--- src/rtl/gray_tracker_pkg.sv ---
// Shared types and helpers for the Gray-code tracker.
package gray_tracker_pkg;

    localparam int unsigned GRAY_W = 3;

    typedef enum logic [1:0] {
        StSync  = 2'd0,
        StTrack = 2'd1,
        StFault = 2'd2
    } state_e;

    // Gray to binary: each binary bit is the XOR of all Gray bits at or above it.
    function automatic logic [GRAY_W-1:0] gray2bin_f(input logic [GRAY_W-1:0] g);
        logic [GRAY_W-1:0] b;
        b[2] = g[2];
        b[1] = g[2] ^ g[1];
        b[0] = b[1] ^ g[0];
        return b;
    endfunction

endpackage

--- src/rtl/gray_tracker_if.sv ---
// Bus between the upstream Gray counter / status logic and the tracker.
interface gray_tracker_if #(
    parameter int unsigned WRAP_W = 8
);
    import gray_tracker_pkg::*;

    logic                  Clear;
    logic [GRAY_W-1:0]     GrayIn;
    logic                  OverflowIn;
    logic [GRAY_W-1:0]     Bin;
    logic [WRAP_W+2:0]     Count;
    logic                  WrapPulse;
    logic                  StepErr;
    logic                  Fault;
    logic                  Locked;
    logic                  Sat;

    // Upstream side: drives the counter value and clear, observes status.
    modport master (
        output Clear, GrayIn, OverflowIn,
        input  Bin, Count, WrapPulse, StepErr, Fault, Locked, Sat
    );

    // Tracker side.
    modport slave (
        input  Clear, GrayIn, OverflowIn,
        output Bin, Count, WrapPulse, StepErr, Fault, Locked, Sat
    );

endinterface

--- src/rtl/gray_tracker_gray2bin.sv ---
// 3-bit combinational Gray-to-binary decoder.
module gray_tracker_gray2bin
    import gray_tracker_pkg::*;
(
    input  logic [GRAY_W-1:0] gray_i,
    output logic [GRAY_W-1:0] bin_o
);

    // Pure decode, no state.
    always_comb begin
        bin_o = gray2bin_f(gray_i);
    end

endmodule

--- src/rtl/gray_tracker.sv ---
// Tracks an upstream 3-bit Gray counter: checks single forward steps,
// extends the count with a saturating wrap counter, flags faults.
module gray_tracker
    import gray_tracker_pkg::*;
#(
    parameter int unsigned WRAP_W = 8
) (
    input  logic           Clk,
    input  logic           Reset,
    gray_tracker_if.slave  bus
);

    state_e              state_q, state_d;
    // bin_q doubles as prev_bin: both only change on an accepted sample.
    logic [GRAY_W-1:0]   bin_q, bin_d;
    logic                prev_ovf_q, prev_ovf_d;
    logic [WRAP_W-1:0]   wraps_q, wraps_d;
    logic                wrap_pulse_q, wrap_pulse_d;
    logic                step_err_q, step_err_d;
    logic                fault_q, fault_d;
    logic                locked_q, locked_d;
    logic                sat_q, sat_d;

    logic [GRAY_W-1:0]   dec;
    logic [GRAY_W-1:0]   delta;
    logic                is_wrap;
    logic                bad_step;
    logic                bad_ovf;

    gray_tracker_gray2bin u_gray2bin (
        .gray_i (bus.GrayIn),
        .bin_o  (dec)
    );

    // Step classification against the last accepted value.
    always_comb begin
        delta    = dec - bin_q;
        is_wrap  = (delta == 3'd1) && (bin_q == 3'd7);
        bad_step = (delta >= 3'd2);
        // A wrap needs overflow high afterwards; otherwise overflow must not move.
        bad_ovf  = is_wrap ? !bus.OverflowIn : (bus.OverflowIn != prev_ovf_q);
    end

    // Next-state, checks and wrap counter.
    always_comb begin
        state_d      = state_q;
        bin_d        = bin_q;
        prev_ovf_d   = prev_ovf_q;
        wraps_d      = wraps_q;
        wrap_pulse_d = 1'b0;
        step_err_d   = 1'b0;
        fault_d      = fault_q;
        sat_d        = sat_q;

        unique case (state_q)
            StSync: begin
                bin_d      = dec;
                prev_ovf_d = bus.OverflowIn;
                state_d    = StTrack;
            end
            StTrack: begin
                if (bad_step || bad_ovf) begin
                    step_err_d = 1'b1;
                    fault_d    = 1'b1;
                    state_d    = StFault;
                end else begin
                    bin_d      = dec;
                    prev_ovf_d = bus.OverflowIn;
                    if (is_wrap) begin
                        wrap_pulse_d = 1'b1;
                        wraps_d      = (&wraps_q) ? wraps_q : wraps_q + 1'b1;
                        if (&wraps_d) begin
                            sat_d = 1'b1;
                        end
                    end
                end
            end
            StFault: begin
                if (bus.Clear) begin
                    fault_d = 1'b0;
                    state_d = StSync;
                end
            end
            default: state_d = StSync;
        endcase

        locked_d = (state_d == StTrack);
    end

    // State register with synchronous reset.
    always_ff @(posedge Clk) begin
        if (Reset) begin
            state_q      <= StSync;
            bin_q        <= '0;
            prev_ovf_q   <= 1'b0;
            wraps_q      <= '0;
            wrap_pulse_q <= 1'b0;
            step_err_q   <= 1'b0;
            fault_q      <= 1'b0;
            locked_q     <= 1'b0;
            sat_q        <= 1'b0;
        end else begin
            state_q      <= state_d;
            bin_q        <= bin_d;
            prev_ovf_q   <= prev_ovf_d;
            wraps_q      <= wraps_d;
            wrap_pulse_q <= wrap_pulse_d;
            step_err_q   <= step_err_d;
            fault_q      <= fault_d;
            locked_q     <= locked_d;
            sat_q        <= sat_d;
        end
    end

    assign bus.Bin       = bin_q;
    assign bus.Count     = {wraps_q, bin_q};
    assign bus.WrapPulse = wrap_pulse_q;
    assign bus.StepErr   = step_err_q;
    assign bus.Fault     = fault_q;
    assign bus.Locked    = locked_q;
    assign bus.Sat       = sat_q;

endmodule

--- src/flat_wrapper.sv ---
// flat-port wrapper written by rule: the top's interface ports become plain ports
module gray_tracker_flat import gray_tracker_pkg::*;
#(
    parameter int unsigned WRAP_W = 8
)
  (Clk, Reset, bus_Clear, bus_GrayIn, bus_OverflowIn, bus_Bin, bus_Count, bus_WrapPulse, bus_StepErr, bus_Fault, bus_Locked, bus_Sat);
  gray_tracker_if #(.WRAP_W(WRAP_W)) bus_i ();
  input  logic Clk;
  input  logic Reset;
  input wire logic [$bits(bus_i.Clear)-1:0] bus_Clear;
  input wire logic [$bits(bus_i.GrayIn)-1:0] bus_GrayIn;
  input wire logic [$bits(bus_i.OverflowIn)-1:0] bus_OverflowIn;
  output wire logic [$bits(bus_i.Bin)-1:0] bus_Bin;
  output wire logic [$bits(bus_i.Count)-1:0] bus_Count;
  output wire logic [$bits(bus_i.WrapPulse)-1:0] bus_WrapPulse;
  output wire logic [$bits(bus_i.StepErr)-1:0] bus_StepErr;
  output wire logic [$bits(bus_i.Fault)-1:0] bus_Fault;
  output wire logic [$bits(bus_i.Locked)-1:0] bus_Locked;
  output wire logic [$bits(bus_i.Sat)-1:0] bus_Sat;
  assign bus_i.Clear = bus_Clear;
  assign bus_i.GrayIn = bus_GrayIn;
  assign bus_i.OverflowIn = bus_OverflowIn;
  assign bus_Bin = bus_i.Bin;
  assign bus_Count = bus_i.Count;
  assign bus_WrapPulse = bus_i.WrapPulse;
  assign bus_StepErr = bus_i.StepErr;
  assign bus_Fault = bus_i.Fault;
  assign bus_Locked = bus_i.Locked;
  assign bus_Sat = bus_i.Sat;
  gray_tracker #(.WRAP_W(WRAP_W)) u_core (.Clk(Clk), .Reset(Reset), .bus(bus_i));
endmodule
--- config.mk ---
export PLATFORM = ihp-sg13g2
export DESIGN_NAME = gray_tracker_flat
export DESIGN_NICKNAME = d
export VERILOG_FILES = /design/src/rtl/gray_tracker_pkg.sv /design/src/rtl/gray_tracker_if.sv /design/src/rtl/gray_tracker_gray2bin.sv /design/src/rtl/gray_tracker.sv /design/src/flat_wrapper.sv
export SDC_FILE = /design/constraint.sdc
export NUM_CORES = 1
export LEC_CHECK = 0
export BUFFER_PORTS_ARGS = -buffer_cell sg13g2_buf_2
export CORE_AREA = 18 18 81 84
export CTS_CLUSTER_SIZE = 6
export DETAILED_ROUTE_END_ITERATION = 8
export DIE_AREA = 0 0 99 102
export PLACE_DENSITY = 0.74
export REMOVE_ABC_BUFFERS = 1
export SETUP_SLACK_MARGIN = 0.15
export SLEW_MARGIN = 20
export SYNTH_ARGS = -nofsm -noshare
export SYNTH_HDL_FRONTEND = slang
export SYNTH_SLANG_ARGS = --single-unit
--- constraint.sdc ---
create_clock -name Clk -period 1.65 [get_ports Clk]
set_input_delay 0.4125 -clock Clk [delete_from_list [all_inputs] [get_ports Clk]]
set_output_delay 0.4125 -clock Clk [all_outputs]
set_load 0.01 [all_outputs]
# --- Word-level counts from Yosys, hierarchy flattened ---
# Index checks and enable logic that the tools add are counted.
# W data, S select, Z words.
classes:
  add_sub_neg: 2
  magnitude_cmp: 1
  muxes: 14
  bitwise_logic: 4
  eq_ne: 9
  reduce_logical: 13
op_table:
  columns: ["operator", "n"]
  rows:
  - ["$reduce_and A11 Y1", 1]
  - ["$add A8 B1 Y8 const B", 1]
  - ["$mux W8", 1]
  - ["$reduce_and A8 Y1", 1]
  - ["$mux W1", 6]
  - ["$pmux W2 S3", 1]
  - ["$pmux W3 S2", 1]
  - ["$reduce_and A3 Y1", 2]
  - ["$eq A2 B1 Y1 const B", 2]
  - ["$mux W2", 2]
  - ["$ne A2 B2 Y1 const B", 2]
  - ["$pmux W1 S2", 2]
  - ["$reduce_bool A2 Y1", 2]
  - ["$eq A3 B1 Y1 const B", 1]
  - ["$eq A3 B3 Y1 const B", 1]
  - ["$ge A3 B2 Y1 const B", 1]
  - ["$mux W3", 1]
  - ["$reduce_or A3 Y1", 1]
  - ["$sub A3 B3 Y3", 1]
  - ["$eq A2 B2 Y1 const B", 1]
  - ["$logic_not A2 Y1", 1]
  - ["$ne A2 B1 Y1 const B", 1]
  - ["$not A1 Y1", 2]
  - ["$reduce_and A2 Y1", 1]
  - ["other kinds (6)", 7]
totals:
  out_inout_bits: 19
  word_cells: 52
  inputBits: 7
  regBits: 19

# --- Depth between registers and ports, before layout ---
# Gate-level depths: netlist (run 1).
logic_depth:
  depth_word: 10
  ltp_mapped: 7
  ltp_nobuf: 6

# --- Modules after synthesis ---
# A second synthesis (run 1) with hierarchy kept.
hier_totals:
  hier_cells: 117
  area_unflattened_um2: 1879.7
modules_own_cells:
  columns: ["mod", "area_each_um2", "instances", "cells_each"]
  rows:
  - ["gray_tracker", 1843.4, 1, 114]
  - ["gray_tracker_gray2bin", 36.3, 1, 3]

# --- Worst setup path after synthesis (run 1) ---
# OpenSTA, ideal clock, no wires.
synth_timing:
  path_kind: "in2reg"
  from: "input port bus_GrayIn[2]"
  to: "register u_core.bin_q[0], in the netlist u_core.bus.Bin[0]"
  path_buffers: 1
  setup_ns: 0.128
  setup_slack_ns: 0.281
  stages: 7
  arrival_time_ns: 1.241
  required_ns: 1.522
  cell_sequence: "xor2_1 > and4_1 > nor4_1 > and4_1 > buf_4 > mux2_1 > o21ai_1"
synth_between:
  elab_chain_cells: 9
synth_lines:
  columns: ["item", "line_no", "source"]
  rows:
  - ["from (decl)", "flat_wrapper.sv:11", "input wire logic [$bits(bus_i.GrayIn)-1:0] bus_GrayIn;"]
  - ["$xor A1 B1 Y1", "gray_tracker_pkg.sv:16", "b[1] = g[2] ^ g[1];"]
  - ["$xor A1 B1 Y1", "gray_tracker_pkg.sv:17", "b[0] = b[1] ^ g[0];"]
  - ["$sub A3 B3 Y3", "gray_tracker.sv:37", "delta = dec - bin_q;"]
  - ["$eq A3 B1 Y1", "gray_tracker.sv:38", "is_wrap = (delta == 3'd1) && (bin_q == 3'd7);"]
  - ["$logic_and A1 B1 Y1", "gray_tracker.sv:38", null]
  - ["$mux W1", "gray_tracker.sv:41", "bad_ovf = is_wrap ? !bus.OverflowIn : (bus.OverflowIn != prev_ovf_q);"]
  - ["$logic_or A1 B1 Y1", "gray_tracker.sv:62", "if (bad_step || bad_ovf) begin"]
  - ["$ne A2 B2 Y1 (no line)", null, null]
  - ["$reduce_and A2 Y1 (no line)", null, null]
  - ["to (signal assigned)", "gray_tracker.sv:104", "bin_q <= bin_d;"]
  - ["to (decl)", "gray_tracker.sv:15", "logic [GRAY_W-1:0] bin_q, bin_d;"]
# Parallel ways exist; a longest one is shown, timed or not. The select of a mux whose other input is x is not followed.
# A chain may end at the register's enable or synchronous reset.

# --- Worst setup path after layout (run 1) ---
# Same ends and word-level chain as after synthesis.

==> results.toml, run 1 <==
[sta]
slew_headroom_pct = 91.1
timing.final.max_slew_violations = 0
tns_ns = 0
drv_fanout = 0
grt_setup_unrepaired = "no"
setup_ws_final_ns = 0.217
period_share_pct = 86.8
finalClockSkew_ns = 0.0167
tightest_slew_ns = 0.224
fmax_ghz = 0.698
setup-violations-final = 0
final.min_clock_period_ns = 1.43
finalHoldViolations = 0

[clocking]
cts_setup_buffers = 0
cts.sink_count = 18
postCtsHoldBufs = 0
post_cts.resized_instances = 0
clock_tree.root_cell = "buf_2"
clock_buffers_created_by_tritoncts = 5
insertion_delay_ns = 0.19
cts-root-to-sink-buffers = 2
worst_setup_hold_path_clk_slew_ns = 0.07
tritoncts = "built"
ctsHtreeMaxLevel = 2

[die]
fp.dieArea_sq_um = 10100
die_x_um = 99
core_area_sq_um = 4010
fp.dieH_um = 102
effective_utilization_at_floorplan_pct = 48.1
top_level_ports = 26
placement_rows = 17
floorplan.tapcells = 0

[setup_path]
worstPathMaxFanout = 8
worst-r2r-setup-slack_ns = 0.33
critical_path.n_buffers_inverters = 1
crit_slowest_cell = "and4_1"
max_stage_delay_ns = 0.29
required_ns = 1.72
start_kind = "input pin"
critical_path.endpoint_type = "flip-flop"
critical-path-top-cell-by-count = "and4_1"
cpLargestDelayFamily = "simple AND/OR/NAND/NOR gates"
arrival_ns = 1.50
critPathKind = "input pin to flip-flop"
path_cells = "buf_2 -> xor2_1 -> and4_1 -> nor4_1 -> and4_1 -> mux2_1 -> o21ai_1"

[synth]
netlist-cell-type-count = 29
synth_largest_area_cell = "dfrbpq_1"
synth_area_sq_um = 1930
synth-warning-count = 1
yosys.area_share.xor_xnor_pct = 2.26
synth_largest_type_area_fraction_pct = 45.7
synth_top_cells_by_area = "dfrbpq_1 46%, a21oi_1 5.6%, nor2_1 4.9%"
simple_logic_cell_fraction_of_the_synthesized_area_pct = 33.2
synth_flop_cell = "dfrbpq_1"
compound_gate_fraction_of_synth_area_pct = 10.6
main_combinational_cell_family_by_area_after_synthesis = "simple AND/OR/NAND/NOR gates"
synth_cells = 128
yosys-mux-area-fraction_pct = 1.88
flip_flop_and_latch_count_after_synthesis = 18
yosysSeqAreaShare_pct = 45.7
synthesis.area_per_instance_sq_um = 15.1

[status]
status = "finished, final reports clean"

[pwr]
total_power_mw = 1.03
p_leak_nw = 113
ir_worst_vdd_mv = 2.76
powerDensity_nw_per_um2 = 443

[layout]
fin_cells = 177
nFillCells = 229
insertedDiodeCount = 0
mostFrequentLayoutCells = "30 x buf_2, 18 x dfrbpq_1, 18 x tiehi"
multi_input_area_sq_um = 925
final_net_count = 184
mostFrequentLayoutCell = "buf_2"
area_growth_pct = 20.3
sequential_cell_area_sq_um = 882
final_cell_area_sq_um = 2320
post_route_cells_drive_above_1_share_pct = 17.5

[placed_design]
dp.final_hpwl_um = 2730
port-buffer-count = 25
detailedPlace.worstSlack_ns = 0.0341
post_dp_cell_area_sq_um = 2250
gp_congestion = 0.459
dp.cells = 168

[routing]
detailroute.wirelength.metal4_um = 152
vias = 994
detailedRoute.firstPassIterationCount = 4
drt_wl_total_um = 3470
drc = 0
wl_per_cell_um = 19.6
wl_metal3_um = 1410
wl_metal2_um = 1910
antenna_nets_post_route = 0
drt_first_iter_violations = 135
post_drt_via_cell_ratio = 5.62

[grt]
grt_pass1_wl_um = 5640
grt_antenna_before_repair = 0
pin_count_of_the_biggest_net_entering_global_routing = 9
first_global_vias = 977
grt-ovfl-total = 0
gr-usage-all-layers_pct = 5.02

[run]
cap_viol_max_count = 0

[worst_hold_path]
holdCritPathClass = "flip-flop to flip-flop"
## power breakdown
part,switching [mW],internal (mW)
registers,0.0342,0.638
clock network,0.0973,0.0639
logic,0.101,0.0938
total,0.232,0.795
## logic make-up after synthesis
| logic type | count (synthesis) |
|---|---|
| AND/OR/NAND/NOR | 67 |
| AO/OA/AOI/OAI | 21 |
| flip-flops | 18 |
| buffers and inverters | 16 |
| other | 1 |
| multiplexers | 2 |
| XOR/XNOR | 3 |
## metal layers
metal / vias up / track usage (%) / part of all wire [%]
Metal1: 532 / - / -
Metal2: 427 / 12.7 / 55
Metal3: 35 / 7.80 / 41
Metal4: 0 / 0 / 4.4
Metal5: - / 0 / 0
## path summary, 6_finish.rpt
check                                       start                 to  cells after the start
worst max-delay path                bus_GrayIn[2]  u_core.bus.Bin[0]                      7
worst min-delay path               u_core.bus.Sat     u_core.bus.Sat                      2
worst max register to register  u_core.bus.Bin[0]  u_core.bus.Bin[0]                      6
worst min register to register     u_core.bus.Sat     u_core.bus.Sat                      2
## metrics by stage
step,hold slack (ns),utilization [%]
2_1_floorplan,0.286,-
3_3_place_gp,0.273,56.1
3_5_place_dp,0.278,56.1
4_1_cts,0.292,57.5
5_1_grt,0.321,57.9
6_report,0.292,57.9
## worst register-to-register path, delay by kind of cell (launching register included)
kind	cells	stage delay, ns
DFF	1	0.27
and+or+nand+nor	4	0.68
AOI/OAI and AO/OA	1	0.04
muxes	1	0.20
## registers in the layout (all words and copies together) (netlist names)
signal / cells
u_core.bus.Bin: 3
u_core.bus.Fault: 1
u_core.bus.Locked: 1
u_core.bus.Sat: 1
u_core.bus.StepErr: 1
u_core.bus.WrapPulse: 1
u_core.prev_ovf_q: 1
u_core.state_q: 1
u_core.wraps_q: 8
## cells in the mapped netlist (all sizes together), types with 2 or more instances
cell type,number
buf,7
nor3,6
nand3b,4
xnor2,2
nor4,3
and4,3
a21o,2
o21ai,5
or2,4
and3,2
nor2,13
nand2b,6
and2,3
a21oi,12
nand3,8
nand2,5
nand4,3
dfrbpq,18
nor2b,5
mux2,2
inv,9
## layout make-up
type                       count  area share, %
sequential                    18           38.0
multi-input combinational     93           39.9
clock buffer                   5           1.95
inverter                       9           2.11
tie                           18           5.63
timing repair buffer          32           12.0
clock inverter                 2          0.469
Note: power is estimated with default switching activity, not from simulation.
==> run 2: changes to the inputs <==
- PLACE_DENSITY: 0.74 -> 0.75
- clock period: 1.65 -> 1.7 ns (I/O delays scaled with it)
==> results.toml, run 2 (synthesis results as in run 1) <==
[pwr]
share_comb_of_total_power_pct = 18.9
p_leak_nw = 115
ir_worst_vdd_mv = 1.86
power.net_switching_mw = 0.227
cell_internal_pwr_mw = 0.770
clockPowerShare_pct = 16.0
seqPwrFrac_pct = 65.2
power_switching_share_pct = 22.8
powerDensity_nw_per_um2 = 434

[clocking]
ctsHtreeMaxLevel = 2
insertion_delay_ns = 0.20
tritoncts = "built"
cts.sink_count = 18
clock_tree.root_cell = "buf_2"
cts-root-to-sink-buffers = 2
clock_buffers_created_by_tritoncts = 5
cts_setup_buffers = 0
post_cts.resized_instances = 0
worst_setup_hold_path_clk_slew_ns = 0.06
postCtsHoldBufs = 0

[die]
fp.dieArea_sq_um = 10100
core_area_sq_um = 4010
fp.dieH_um = 102
placement_rows = 17
floorplan.tapcells = 0
top_level_ports = 26
die_x_um = 99
effective_utilization_at_floorplan_pct = 48.1

[sta]
period_share_pct = 83.3
grt_setup_unrepaired = "no"
tns_ns = 0
fmax_ghz = 0.706
finalClockSkew_ns = 0.0161
final.hold.worst_slack_ns = 0.302
final.min_clock_period_ns = 1.42
slew_headroom_pct = 90.2
drv_fanout = 0
timing.final.max_slew_violations = 0
finalHoldViolations = 0
tightest_slew_ns = 0.246
setup-violations-final = 0

[routing]
wl_per_cell_um = 20.1
detailedRoute.firstPassIterationCount = 4
drc = 0
antenna_nets_post_route = 0
drt_wl_total_um = 3490
drt_first_iter_violations = 72
post_drt_via_cell_ratio = 5.51
vias = 958

[grt]
first_global_vias = 940
grt_pass1_wl_um = 5770
gr-usage-all-layers_pct = 5.24
pin_count_of_the_biggest_net_entering_global_routing = 9
grt-ovfl-total = 0
grt_antenna_before_repair = 0

[setup_path]
critPathKind = "input pin to flip-flop"
r2r_start = "u_core.bus.Bin[1]"
worstPathMaxFanout = 8
start_kind = "input pin"
critical_path.endpoint_type = "flip-flop"
critPathLaunch = "bus_GrayIn[2]"
worst_r2r_path_depth = 6
regToRegEndpoint = "u_core.bus.Bin[0]"
crit_end = "u_core.bus.Fault"
arrival_ns = 1.47
worst-r2r-setup-slack_ns = 0.39
required_ns = 1.76

[layout]
regMostFlops = "u_core.wraps_q"
final_net_count = 181
area_growth_pct = 19.2
largest_reg_flops = 8
mostFrequentLayoutCell = "buf_2"
post_route_cells_drive_above_1_share_pct = 17.8
insertedDiodeCount = 0
nFillCells = 230
mostFrequentLayoutCells = "30 x buf_2, 18 x dfrbpq_1, 18 x tiehi"

[placed_design]
port-buffer-count = 25
dp.final_hpwl_um = 2790
gp_congestion = 0.469

[status]
status = "finished, final reports clean"

[worst_hold_path]
holdCritPathClass = "flip-flop to flip-flop"
worstHoldStart = "u_core.wraps_q[3]"

[run]
cap_viol_max_count = 0
==> run 2: cell types whose count changed in the layout (fill, tap and decap cells not counted) <==
cell,previous run,this run
buf_1,7,4
==> run 2: per-layer routing <==
layer	track usage [%]	share of wire, %	wire, um	up-vias
Metal1	-	-	-	527
Metal2	13.8	59	2040	401
Metal3	7.73	39	1360	30
Metal4	0	2.6	91	0
Metal5	0	0	0	-
==> run 2: per-stage QoR <==
step	area, sq um	cells	utilization (%)	total power, mW	worst slack, ns
final	2300	174	57.3	0.997	0.284
after global routing	2300	174	57.3	1.05	0.205
after CTS	2300	174	57.3	1.01	0.305
after detailed placement	2240	167	55.9	0.848	0.0824
after global placement	2240	167	55.9	0.845	0.132
after floorplan	1990	138	-	0.769	0.317
==> run 2: worst max-delay path, cell delays in order <==
cell and delay (ns):
buf_2 0.09, xor2_1 0.23, xnor2_1 0.17, nand3b_1 0.13, and4_1 0.19, or2_1 0.13
a221oi_1 0.11
==> run 2: final cells by class <==
cell class / instances / area (sq um) / area share (%)
Clock inverter: 2 / 10.9 / 0.474
Timing Repair Buffer: 29 / 256 / 11.1
Multi-Input combinational cell: 93 / 925 / 40.3
Tie cell: 18 / 131 / 5.68
Clock buffer: 5 / 45.4 / 1.97
Sequential cell: 18 / 882 / 38.4
Inverter: 9 / 49.0 / 2.13
==> run 2: power groups by stage <==
stage	combinational (mW)	sequential (mW)	clock [mW]
after detailed placement	0.188	0.660	0
after global placement	0.186	0.658	0
final	0.188	0.650	0.159
after CTS	0.189	0.649	0.168
after global routing	0.209	0.652	0.188
after floorplan	0.102	0.666	0
==> run 2: how the worst min path moves through the flow <==
| stage | to | slack (ns) | depth (start not counted) |
|---|---|---|---|
| after global placement | u_core.bus.Sat | 0.27 | 2 |
| after global routing | u_core.bus.Sat | 0.33 | 2 |
| after floorplan | u_core.bus.Sat | 0.29 | 2 |
| after CTS | u_core.bus.Sat | 0.31 | 2 |
| final | u_core.wraps_q[3] | 0.30 | 2 |
| after detailed placement | u_core.bus.Sat | 0.27 | 2 |
